## src/rtl/stream_mux_arb.sv

```systemverilog
// Round-robin stream multiplexer with a single registered output slot.
// Define STREAM_MUX_PKT_LOCK_EN to hold the grant on one channel until in_last.
module stream_mux_arb #(
  parameter int DATA_WIDTH = 8,
  parameter int MSEL_WIDTH = 2,
  parameter int NO_CHANNEL = 2**MSEL_WIDTH
) (
  input  logic                  clk,
  input  logic                  rst_n,
  input  logic [DATA_WIDTH-1:0] in_data [NO_CHANNEL],
  input  logic [NO_CHANNEL-1:0] in_valid,
  input  logic [NO_CHANNEL-1:0] in_last,
  output logic [NO_CHANNEL-1:0] in_ready,
  output logic [DATA_WIDTH-1:0] out_data,
  output logic                  out_last,
  output logic [MSEL_WIDTH-1:0] out_sel,
  output logic                  out_valid,
  input  logic                  out_ready
);

  localparam logic [MSEL_WIDTH-1:0] LAST_CH = MSEL_WIDTH'(NO_CHANNEL - 1);

  logic [MSEL_WIDTH-1:0] rr_ptr_q, rr_ptr_d;
  logic [DATA_WIDTH-1:0] out_data_q, out_data_d;
  logic                  out_last_q, out_last_d;
  logic [MSEL_WIDTH-1:0] out_sel_q, out_sel_d;
  logic                  out_valid_q, out_valid_d;

  logic [MSEL_WIDTH-1:0] arb_idx, grant_idx, grant_inc;
  logic                  arb_found, grant_found, grant_last;
  logic                  load_en, accept, rr_adv;

  // First pass looks at channels at or above rr_ptr; if none is valid, the
  // lowest valid channel is necessarily below rr_ptr, which is the wrap case.
  always_comb begin
    arb_found = 1'b0;
    arb_idx   = '0;
    for (int i = 0; i < NO_CHANNEL; i++) begin
      if (!arb_found && in_valid[i] && (MSEL_WIDTH'(i) >= rr_ptr_q)) begin
        arb_found = 1'b1;
        arb_idx   = MSEL_WIDTH'(i);
      end
    end
    for (int i = 0; i < NO_CHANNEL; i++) begin
      if (!arb_found && in_valid[i]) begin
        arb_found = 1'b1;
        arb_idx   = MSEL_WIDTH'(i);
      end
    end
  end

  assign load_en    = ~out_valid_q | out_ready;
  assign accept     = load_en & grant_found;
  assign grant_last = in_last[grant_idx];
  assign grant_inc  = (grant_idx == LAST_CH) ? '0 : grant_idx + MSEL_WIDTH'(1);

`ifdef STREAM_MUX_PKT_LOCK_EN
  typedef enum logic {ARB, LOCK} state_t;

  state_t                state_q, state_d;
  logic [MSEL_WIDTH-1:0] lock_ch_q, lock_ch_d;

  always_comb begin
    state_d     = state_q;
    lock_ch_d   = lock_ch_q;
    rr_adv      = 1'b0;
    grant_idx   = arb_idx;
    grant_found = arb_found;
    case (state_q)
      ARB: begin
        if (accept) begin
          if (grant_last) begin
            rr_adv = 1'b1;
          end else begin
            state_d   = LOCK;
            lock_ch_d = arb_idx;
          end
        end
      end
      LOCK: begin
        // Other channels are invisible here; an idle locked channel just stalls.
        grant_idx   = lock_ch_q;
        grant_found = in_valid[lock_ch_q];
        if (accept && grant_last) begin
          state_d = ARB;
          rr_adv  = 1'b1;
        end
      end
      default: state_d = ARB;
    endcase
  end

  always_ff @(posedge clk or negedge rst_n) begin
    if (!rst_n) begin
      state_q   <= ARB;
      lock_ch_q <= '0;
    end else begin
      state_q   <= state_d;
      lock_ch_q <= lock_ch_d;
    end
  end
`else
  always_comb begin
    grant_idx   = arb_idx;
    grant_found = arb_found;
    rr_adv      = accept;
  end
`endif

  always_comb begin
    rr_ptr_d    = rr_adv ? grant_inc : rr_ptr_q;
    out_data_d  = out_data_q;
    out_last_d  = out_last_q;
    out_sel_d   = out_sel_q;
    out_valid_d = out_valid_q;
    if (accept) begin
      out_data_d  = in_data[grant_idx];
      out_last_d  = grant_last;
      out_sel_d   = grant_idx;
      out_valid_d = 1'b1;
    end else if (out_ready) begin
      out_valid_d = 1'b0;
    end
  end

  always_ff @(posedge clk or negedge rst_n) begin
    if (!rst_n) begin
      rr_ptr_q    <= '0;
      out_data_q  <= '0;
      out_last_q  <= 1'b0;
      out_sel_q   <= '0;
      out_valid_q <= 1'b0;
    end else begin
      rr_ptr_q    <= rr_ptr_d;
      out_data_q  <= out_data_d;
      out_last_q  <= out_last_d;
      out_sel_q   <= out_sel_d;
      out_valid_q <= out_valid_d;
    end
  end

  // rst_n gate keeps every in_ready low for the whole reset interval.
  for (genvar gi = 0; gi < NO_CHANNEL; gi++) begin : g_ready
    assign in_ready[gi] = rst_n & accept & (grant_idx == MSEL_WIDTH'(gi));
  end

  assign out_data  = out_data_q;
  assign out_last  = out_last_q;
  assign out_sel   = out_sel_q;
  assign out_valid = out_valid_q;

endmodule

```

## config.mk

```make
export PLATFORM = asap7
export DESIGN_NAME = stream_mux_arb
export DESIGN_NICKNAME = d
export VERILOG_FILES = /design/src/rtl/stream_mux_arb.sv
export SDC_FILE = /design/constraint.sdc
export NUM_CORES = 1
export LEC_CHECK = 0
export ABC_AREA = 1
export BUFFER_PORTS_ARGS = -buffer_cell BUFx2_ASAP7_75t_R
export CORE_MARGIN = 1.2
export CORE_UTILIZATION = 51
export CORNER = BC
export CTS_BUF_LIST = BUFx4_ASAP7_75t_R
export CTS_CLUSTER_SIZE = 25
export DETAILED_ROUTE_END_ITERATION = 12
export GPL_TIMING_DRIVEN = 0
export PLACE_DENSITY = 0.89
export SYNTH_ARGS = -nofsm -noshare
export SYNTH_HDL_FRONTEND = slang
export SYNTH_SLANG_ARGS = --single-unit
```

## constraint.sdc

```tcl
# times in ps, capacitances in fF
create_clock -name clk -period 290 [get_ports clk]
set_input_delay 29 -clock clk [delete_from_list [all_inputs] [get_ports clk]]
set_output_delay 29 -clock clk [all_outputs]
set_load 0.5 [all_outputs]
```

==> flow_metrics.tcl, run 1 <==
set metrics [dict create \
    status "completed" \
    fin_nets 284 \
    crit_type "register to output pin" \
    cp_data_arrival_time_ps 249 \
    die_x_um 8.387 \
    grt_pass1_vias 1629 \
    synth-seq-area-share_pct 29.03 \
    r2r_cells 9 \
    crit_path_start_kind "register" \
    cts_num_sinks 14 \
    post_drt_wl_per_cell_um 1.441 \
    grt_setup_unrepaired "no" \
    p_total_uw 447.8 \
    insertedDiodeCount 0 \
    clock_path_buffers 2 \
    finalHoldViolCount 0 \
    max_stage_delay_ps 58 \
    io_pins 59 \
    mostFrequentLayoutCell "BUFx2" \
    drtIter0Drc 12 \
    track_usage_pct 7.528 \
    chipHeight_um 8.387 \
    dp_cells 272 \
    r2r_end "out_data[3]$_DFFE_PN0P_" \
    final_cells 281 \
    path_depth 9 \
    fillers 210 \
    ys_ff_latch 14 \
    critPathSlowestCell "DFFASRHQNx1" \
    fmax_mhz 3597 \
    p_leak_nw 13.87 \
    hpwl_um 332.7 \
    slew_headroom_pct 76.22 \
    cts_buffers 3 \
    postSynthAreaPerCell_um2 0.1150 \
    crit_chain "OAI21x1 > NAND2x2 > NOR2x2 > NAND2x2 > OAI21x1 > BUFx3 > INVx1 > AND4x1 > BUFx2" \
    peakVddDrop_mv 4.783 \
    tightestPinTransition_ps 76.10 \
    cp_max_fo 10 \
    gp_congestion 0.4762 \
    port_buffers 58 \
    wl_m4_um 52 \
    crit_path_end_kind "output pin" \
    cts_tree "done" \
    first_pass_iters 2 \
    htreeDepth 1 \
    cts-root-buf "BUFx4" \
    fin_crit_sh_pct 95.87 \
    ys.warnings.count 1 \
    pwr_density_cell_mw_per_mm2 17820 \
    setup-violations-final 0 \
    row_count 21 \
    crit_family "simple AND/OR/NAND/NOR gates" \
    clock-skew-final_ps 1.200 \
    area_growth_pct 37.40 \
    crit_required_ps 261 \
    viasPerCell 5.623 \
    critPathBufInv 3 \
    grt-ovfl-total 0 \
    ant_nets 0 \
    clock_latency_ps 36 \
    path_clk_slew_ps 13 \
    netlist-cell-type-count 18 \
    finalInstanceArea_um2 25.12 \
    drv_cap 0 \
    cp-startpoint "rr_ptr_q[1]$_DFFE_PN0P_" \
    grt_pass1_wl_um 662 \
    post-route-util_pct 74.59 \
    m2_length_um 121 \
    rr_startpoint "rr_ptr_q[1]$_DFFE_PN0P_" \
    wl_m3_um 189 \
    cts_resized 0 \
    period_needed_ps 278.0 \
    syn_area_um2 18.28 \
    crit_path_end "in_ready[1]" \
    dpl_cell_area_um2 24.30 \
    drcViolationCount 0 \
    die_area_um2 70.34 \
    grt_max_degree 19 \
    final_layout_size_suffix_gt1_share_pct 41.42 \
    setup_tns_ps 0 \
    synthCells 159 \
    min_path_type "input port to asynchronous set/reset pin" \
    finalMaxSlewViolations 0 \
    start_util_pct 54.28 \
    final_cell_mix "60 x BUFx2, 33 x NAND2x1, 24 x INVx1, 19 x AOI21x1, 18 x AND2x2" \
    num_vias 1580 \
    coreArea_um2 33.68 \
    drt-total-wl_um 405 \
    rrSetupSlack_ps 66 \
]
==> Yosys cell counts <==
cell	count	share of area, %
NAND2x1	33	16
INVx1	24	5.7
AOI21x1	19	12
AND2x2	18	8.6
DFFASRHQNx1	14	29
OAI21x1	14	8.9
AND3x1	11	5.3
NOR2x1	6	2.9
AO21x1	3	1.4
BUFx3	3	1.4
NAND2x2	3	2.4
NOR2x2	3	2.4
AND4x1	2	1.1
OR2x2	2	0.96
BUFx2	1	0.40
BUFx6f	1	0.80
INVx4	1	0.48
TIEHIx1	1	0.24
==> flip-flops by register name, summed over array words and instances, names as in the netlist <==
| name | count |
|---|---|
| out_valid | 1 |
| out_data | 8 |
| out_last | 1 |
| rr_ptr_q | 2 |
| out_sel | 2 |
==> worst min path at each step <==
stage                     start                      end  slack (ps)  cells after the start
after global routing      rst_n  out_data[4]$_DFFE_PN0P_          10                      2
after floorplan           rst_n  out_data[0]$_DFFE_PN0P_          12                      0
after CTS                 rst_n  out_data[1]$_DFFE_PN0P_          10                      2
final                     rst_n  out_data[1]$_DFFE_PN0P_           7                      2
after global placement    rst_n  out_data[1]$_DFFE_PN0P_          35                      1
after detailed placement  rst_n  out_data[1]$_DFFE_PN0P_          36                      1
==> cells by family after synthesis <==
logic type / count (synthesis) / share of synthesized area, %
other cells: 1 / 0.2392
compound gates: 36 / 22.49
flops: 14 / 29.03
buf+inv: 30 / 8.852
simple gates: 78 / 39.39
==> repair_timing <==
| action | CTS | global route |
|---|---|---|
| hold buffers | 1 | 0 |
| setup buffers | 3 | 2 |
| pin swaps | 1 | 1 |
| endpoints found under the hold margin | 14 | 0 |
| endpoints found under the setup margin | 2 | 1 |
==> layer usage <==
layer	share of wire (%)	vias to the layer above	track usage (%)
M1	-	643	-
M2	30	786	14.84
M3	47	108	14.40
M4	13	43	3.399
M5	10	0	4.729
M6	0	0	0
M7	0	-	0
==> stage by stage <==
step	setup slack [ps]	hold WS [ps]
after floorplan	68.02	12.10
after global placement	37.90	35.38
after detailed placement	36.82	36.05
after CTS	4.896	9.817
after global routing	4.088	10.02
final	11.99	7.108
==> report_power, final <==
part	switching [mW]	total, mW	internal, mW
registers	0.0154	0.124	0.109
clock network	0.0225	0.0473	0.0248
logic	0.153	0.276	0.123
==> layout make-up <==
class	instances	area, µm²	share of cell area, %
Multi-Input combinational cell	114	11.31	45.04
Sequential cell	14	5.307	21.13
Timing Repair Buffer	64	4.739	18.86
Tap cell	42	1.225	4.875
Inverter	25	1.137	4.527
Tie cell	14	0.6124	2.438
Buffer	5	0.4811	1.915
Clock buffer	3	0.3062	1.219
Power figures use the tool's default switching activity.
==> run 2, diff against run 1 <==
--- a/config.mk
+++ b/config.mk
@@ -8,13 +8,13 @@
 export ABC_AREA = 1
 export BUFFER_PORTS_ARGS = -buffer_cell BUFx2_ASAP7_75t_R
 export CORE_MARGIN = 1.2
-export CORE_UTILIZATION = 51
+export CORE_UTILIZATION = 27
 export CORNER = BC
 export CTS_BUF_LIST = BUFx4_ASAP7_75t_R
 export CTS_CLUSTER_SIZE = 25
 export DETAILED_ROUTE_END_ITERATION = 12
 export GPL_TIMING_DRIVEN = 0
-export PLACE_DENSITY = 0.89
+export PLACE_DENSITY = 0.56
 export SYNTH_ARGS = -nofsm -noshare
 export SYNTH_HDL_FRONTEND = slang
 export SYNTH_SLANG_ARGS = --single-unit
==> flow_metrics.tcl, run 2 (same netlist as run 1, synthesis figures left out) <==
set metrics [dict create \
    status "completed" \
    port_buffers 58 \
    min_path_type "input port to asynchronous set/reset pin" \
    die_area_um2 113.0 \
    cp_max_fo 10 \
    crit_chain "OAI21x1 > NAND2x2 > NOR2x2 > NAND2x2 > OAI21x1 > BUFx3 > INVx1 > AND4x1 > BUFx2" \
    hpwl_um 364.2 \
    slew_headroom_pct 75.25 \
    grt-ovfl-total 0 \
    drt-total-wl_um 451 \
    chipHeight_um 10.63 \
    grt_pass1_vias 1543 \
    cts-root-buf "BUFx4" \
    path_clk_slew_ps 14 \
    area_growth_pct 40.59 \
    post-route-worst-setup-slack_ps 8.819 \
    max_stage_delay_ps 59 \
    cts_num_sinks 14 \
    cts_resized 0 \
    period_needed_ps 281.2 \
    fin_nets 284 \
    grt_max_degree 19 \
    setup_tns_ps 0 \
    pre_cts_ws_ps 34.31 \
    drv_cap 0 \
    finalHoldViolCount 0 \
    row_count 29 \
    insertedDiodeCount 0 \
    post_drt_wl_per_cell_um 1.513 \
    track_usage_pct 5.091 \
    start_util_pct 28.64 \
    grt_setup_unrepaired "no" \
    finalHoldWorstSlack_ps 8.732 \
    fin_crit_sh_pct 96.96 \
    num_vias 1527 \
    ant_nets 0 \
    crit_family "simple AND/OR/NAND/NOR gates" \
    tightestPinTransition_ps 79.21 \
    drcViolationCount 0 \
    clock-skew-final_ps 1.754 \
    finalMaxSlewViolations 0 \
    die_x_um 10.63 \
    fillers 407 \
    setup-violations-final 0 \
    clock_latency_ps 37 \
    fmax_mhz 3556 \
    viasPerCell 5.124 \
    dpl_cell_area_um2 24.77 \
    grt_pass1_wl_um 714 \
    cts_tree "done" \
    drtIter0Drc 2 \
    coreArea_um2 63.85 \
    cts_buffers 3 \
    crit_required_ps 261 \
    io_pins 59 \
    cp_data_arrival_time_ps 252 \
    critPathBufInv 3 \
    first_pass_iters 2 \
    htreeDepth 1 \
    mostFrequentLayoutCell "BUFx2" \
    gp_congestion 0.5108 \
    clock_path_buffers 2 \
    critPathSlowestCell "DFFASRHQNx1" \
    crit_type "register to output pin" \
    p_leak_nw 13.96 \
    peakVddDrop_mv 2.932 \
    largest_reg_flops 8 \
    crit_path_end_kind "output pin" \
    final_layout_size_suffix_gt1_share_pct 41.67 \
    crit_path_start_kind "register" \
    finalInstanceArea_um2 25.70 \
    pwr_density_cell_mw_per_mm2 17620 \
    final_cell_mix "60 x BUFx2, 33 x NAND2x1, 24 x INVx1, 19 x AOI21x1, 18 x AND2x2" \
]
-- run 2: metal layers --
metal | track usage [%] | routed length (µm) | up-vias
M3 | 9.340 | 198 | 74
M4 | 2.526 | 36 | 35
M1 | - | - | 644
M5 | 2.207 | 33 | 0
M6 | 0 | 0 | 0
M2 | 10.90 | 183 | 774
M7 | 0 | 0 | -
-- run 2: layout make-up --
class | count | area [µm²] | area share (%)
Buffer | 5 | 0.4811 | 1.872
Clock buffer | 3 | 0.3062 | 1.191
Clock inverter | 1 | 0.05832 | 0.2269
Inverter | 25 | 1.137 | 4.424
Multi-Input combinational cell | 114 | 11.31 | 44.02
Sequential cell | 14 | 5.307 | 20.65
Tap cell | 58 | 1.691 | 6.580
Tie cell | 14 | 0.6124 | 2.382
Timing Repair Buffer | 64 | 4.797 | 18.66
-- run 2: worst paths after layout --
kind                                          from                       to  slack [ps]  cells past startpoint
setup reg to reg           rr_ptr_q[1]$_DFFE_PN0P_     out_last$_DFFE_PN0P_          62                      9
hold reg to reg             out_sel[0]$_DFFE_PN0P_   out_sel[0]$_DFFE_PN0P_          40                      1
hold / removal                               rst_n  out_data[0]$_DFFE_PN0P_           9                      2
max in group asynchronous                    rst_n  out_data[3]$_DFFE_PN0P_         267                      2
setup / recovery           rr_ptr_q[1]$_DFFE_PN0P_              in_ready[1]           9                      9
min in group clk                         out_ready    out_valid$_DFFE_PN0P_           9                      3
-- run 2: repair_timing --
action                     4_1_cts  5_1_grt
setup endpoints to repair        3        1
setup buffers                    2        3
hold buffers                     1        0
hold endpoints to repair        14        0
gates cloned                     0        0
pin swaps                        1        1
-- run 2: through the flow --
step	util, %	power (mW)	cells
floorplan	-	0.3247	172
global placement	38.80	0.3922	288
detailed placement	38.80	0.3938	288
CTS	39.76	0.4499	295
global route	40.26	0.4746	298
finish	40.26	0.4530	298
-- run 2: power by group --
group | internal [mW] | switching, mW
combinational | 0.124 | 0.153
clock | 0.0259 | 0.0252
sequential | 0.109 | 0.0154
==> run 3, diff against run 2 <==
--- a/config.mk
+++ b/config.mk
@@ -10,11 +10,12 @@
 export CORE_MARGIN = 1.2
 export CORE_UTILIZATION = 27
 export CORNER = BC
-export CTS_BUF_LIST = BUFx4_ASAP7_75t_R
+export CTS_BUF_LIST = BUFx16f_ASAP7_75t_R
 export CTS_CLUSTER_SIZE = 25
 export DETAILED_ROUTE_END_ITERATION = 12
 export GPL_TIMING_DRIVEN = 0
 export PLACE_DENSITY = 0.56
+export RECOVER_POWER = 50
 export SYNTH_ARGS = -nofsm -noshare
 export SYNTH_HDL_FRONTEND = slang
 export SYNTH_SLANG_ARGS = --single-unit
==> flow_metrics.tcl, run 3 (same netlist as run 1, synthesis figures left out) <==
set metrics [dict create \
    ant_nets 0 \
    insertedDiodeCount 0 \
    chipHeight_um 10.63 \
    clock_latency_ps 28 \
    p_clk_share_pct 24.7 \
    setup_tns_ps 0 \
    io_pins 59 \
    setup-violations-final 0 \
    coreArea_um2 63.85 \
    p_seq_share_pct 24.0 \
    final_layout_size_suffix_gt1_share_pct 40.68 \
    drv_cap 0 \
    fin_crit_sh_pct 95.25 \
    wl_m4_um 36 \
    first_pass_iters 3 \
    fin_nets 280 \
    final_cell_mix "59 x BUFx2, 33 x NAND2x1, 24 x INVx1, 19 x AOI21x1, 18 x AND2x2" \
    viasPerCell 5.109 \
    crit_type "register to output pin" \
    path_clk_slew_ps 7 \
    cts_num_sinks 14 \
    port_buffers 58 \
    tightestPinTransition_ps 98.80 \
    area_growth_pct 42.03 \
    mostFrequentLayoutCell "BUFx2" \
    hpwl_um 364.2 \
    crit_required_ps 261 \
    pwr-share-comb_pct 51.4 \
    track_usage_pct 5.091 \
    rrSetupSlack_ps 53 \
    slew_headroom_pct 69.13 \
    r2r_cells 9 \
    cts-root-buf "BUFx16f" \
    grt_pass1_vias 1529 \
    grt_max_degree 19 \
    die_area_um2 113.0 \
    m2_length_um 173 \
    grt-ovfl-total 0 \
    drtIter0Drc 13 \
    row_count 29 \
    post_drt_wl_per_cell_um 1.514 \
    die_x_um 10.63 \
    cts_tree "done" \
    finalMaxSlewViolations 0 \
    status "completed" \
    cp_data_arrival_time_ps 247 \
    crit_path_end_kind "output pin" \
    clock-skew-final_ps 0.7988 \
    finalHoldWorstSlack_ps 7.320 \
    p_total_uw 521.9 \
    grt_pass1_wl_um 713 \
    p_leak_nw 14.41 \
    htreeDepth 1 \
    num_vias 1502 \
    start_util_pct 28.64 \
    p_int_uw 322.5 \
    crit_path_end "in_ready[0]" \
    swShare_pct 38.20 \
    cp_max_fo 10 \
    clock_path_buffers 2 \
    period_needed_ps 276.2 \
    crit_path_start_kind "register" \
    rr_startpoint "rr_ptr_q[1]$_DFFE_PN0P_" \
    p_sw_uw 199.3 \
    largest_reg_flops 8 \
    gp_congestion 0.5108 \
    fmax_mhz 3620 \
    cts_resized 0 \
    wl_m3_um 201 \
    peakVddDrop_mv 4.731 \
    drt-total-wl_um 445 \
    finalHoldViolCount 0 \
    min_path_type "input port to asynchronous set/reset pin" \
    cp-startpoint "rr_ptr_q[1]$_DFFE_PN0P_" \
    r2r_end "out_data[4]$_DFFE_PN0P_" \
    drcViolationCount 0 \
    pwr_density_cell_mw_per_mm2 20100 \
    cts_buffers 3 \
    grt_setup_unrepaired "no" \
    post-route-util_pct 40.67 \
]
-- run 3: power by group through the flow --
| stage | Sequential [mW] | Combinational (mW) | Clock [mW] |
|---|---|---|---|
| floorplan | 0.124 | 0.200 | 0 |
| global placement | 0.126 | 0.266 | 0 |
| detailed placement | 0.126 | 0.268 | 0 |
| CTS | 0.125 | 0.268 | 0.130 |
| global route | 0.127 | 0.285 | 0.133 |
| finish | 0.125 | 0.268 | 0.129 |
-- run 3: metal layers --
layer	global-route usage (%)	vias up	part of all wire, %
M1	-	636	-
M2	10.87	767	39
M3	9.257	65	45
M4	2.562	34	8.1
M5	2.319	0	7.2
M6	0	0	0
M7	0	-	0
-- run 3: what timing repair did --
action,4_1_cts,5_1_grt
hold buffers,0,0
endpoints found under the setup margin,0,3
setup buffers,0,2
-- run 3: worst min path at each step --
stage                     depth (start not counted)  startpoint  slack [ps]                       to
after detailed placement                          1       rst_n          37     out_last$_DFFE_PN0P_
after global placement                            1       rst_n          36     out_last$_DFFE_PN0P_
after global routing                              1       rst_n           9     out_last$_DFFE_PN0P_
final                                             1       rst_n           7  out_data[0]$_DFFE_PN0P_
after CTS                                         1       rst_n           8     out_last$_DFFE_PN0P_
after floorplan                                   0       rst_n          12  out_data[0]$_DFFE_PN0P_
-- run 3: critical path: stages (launching register included) --
cell         delay (ps)
DFFASRHQNx1          57
OAI21x1              25
NAND2x2              12
NOR2x2               14
NAND2x2               9
OAI21x1              46
NOR2x1               23
AND3x1               16
BUFx2                13
-- run 3: through the flow --
| stage | worst slack, ps | cell area [µm²] | instances |
|---|---|---|---|
| CTS | 3.921 | 25.79 | 292 |
| detailed placement | 34.31 | 24.77 | 288 |
| finish | 13.77 | 25.97 | 294 |
| floorplan | 68.02 | 18.85 | 172 |
| global placement | 35.67 | 24.77 | 288 |
| global route | 5.540 | 25.97 | 294 |
-- run 3: final cells by class --
| class | instances | area [µm²] |
|---|---|---|
| fill | 403 | 37.88 |
| multi-input combinational | 114 | 11.31 |
| sequential | 14 | 5.307 |
| timing repair buffer | 60 | 4.403 |
| tap | 58 | 1.691 |
| inverter | 25 | 1.137 |
| clock buffer | 3 | 0.9623 |
| tie | 14 | 0.6124 |
| buffer | 5 | 0.4811 |
| clock inverter | 1 | 0.05832 |
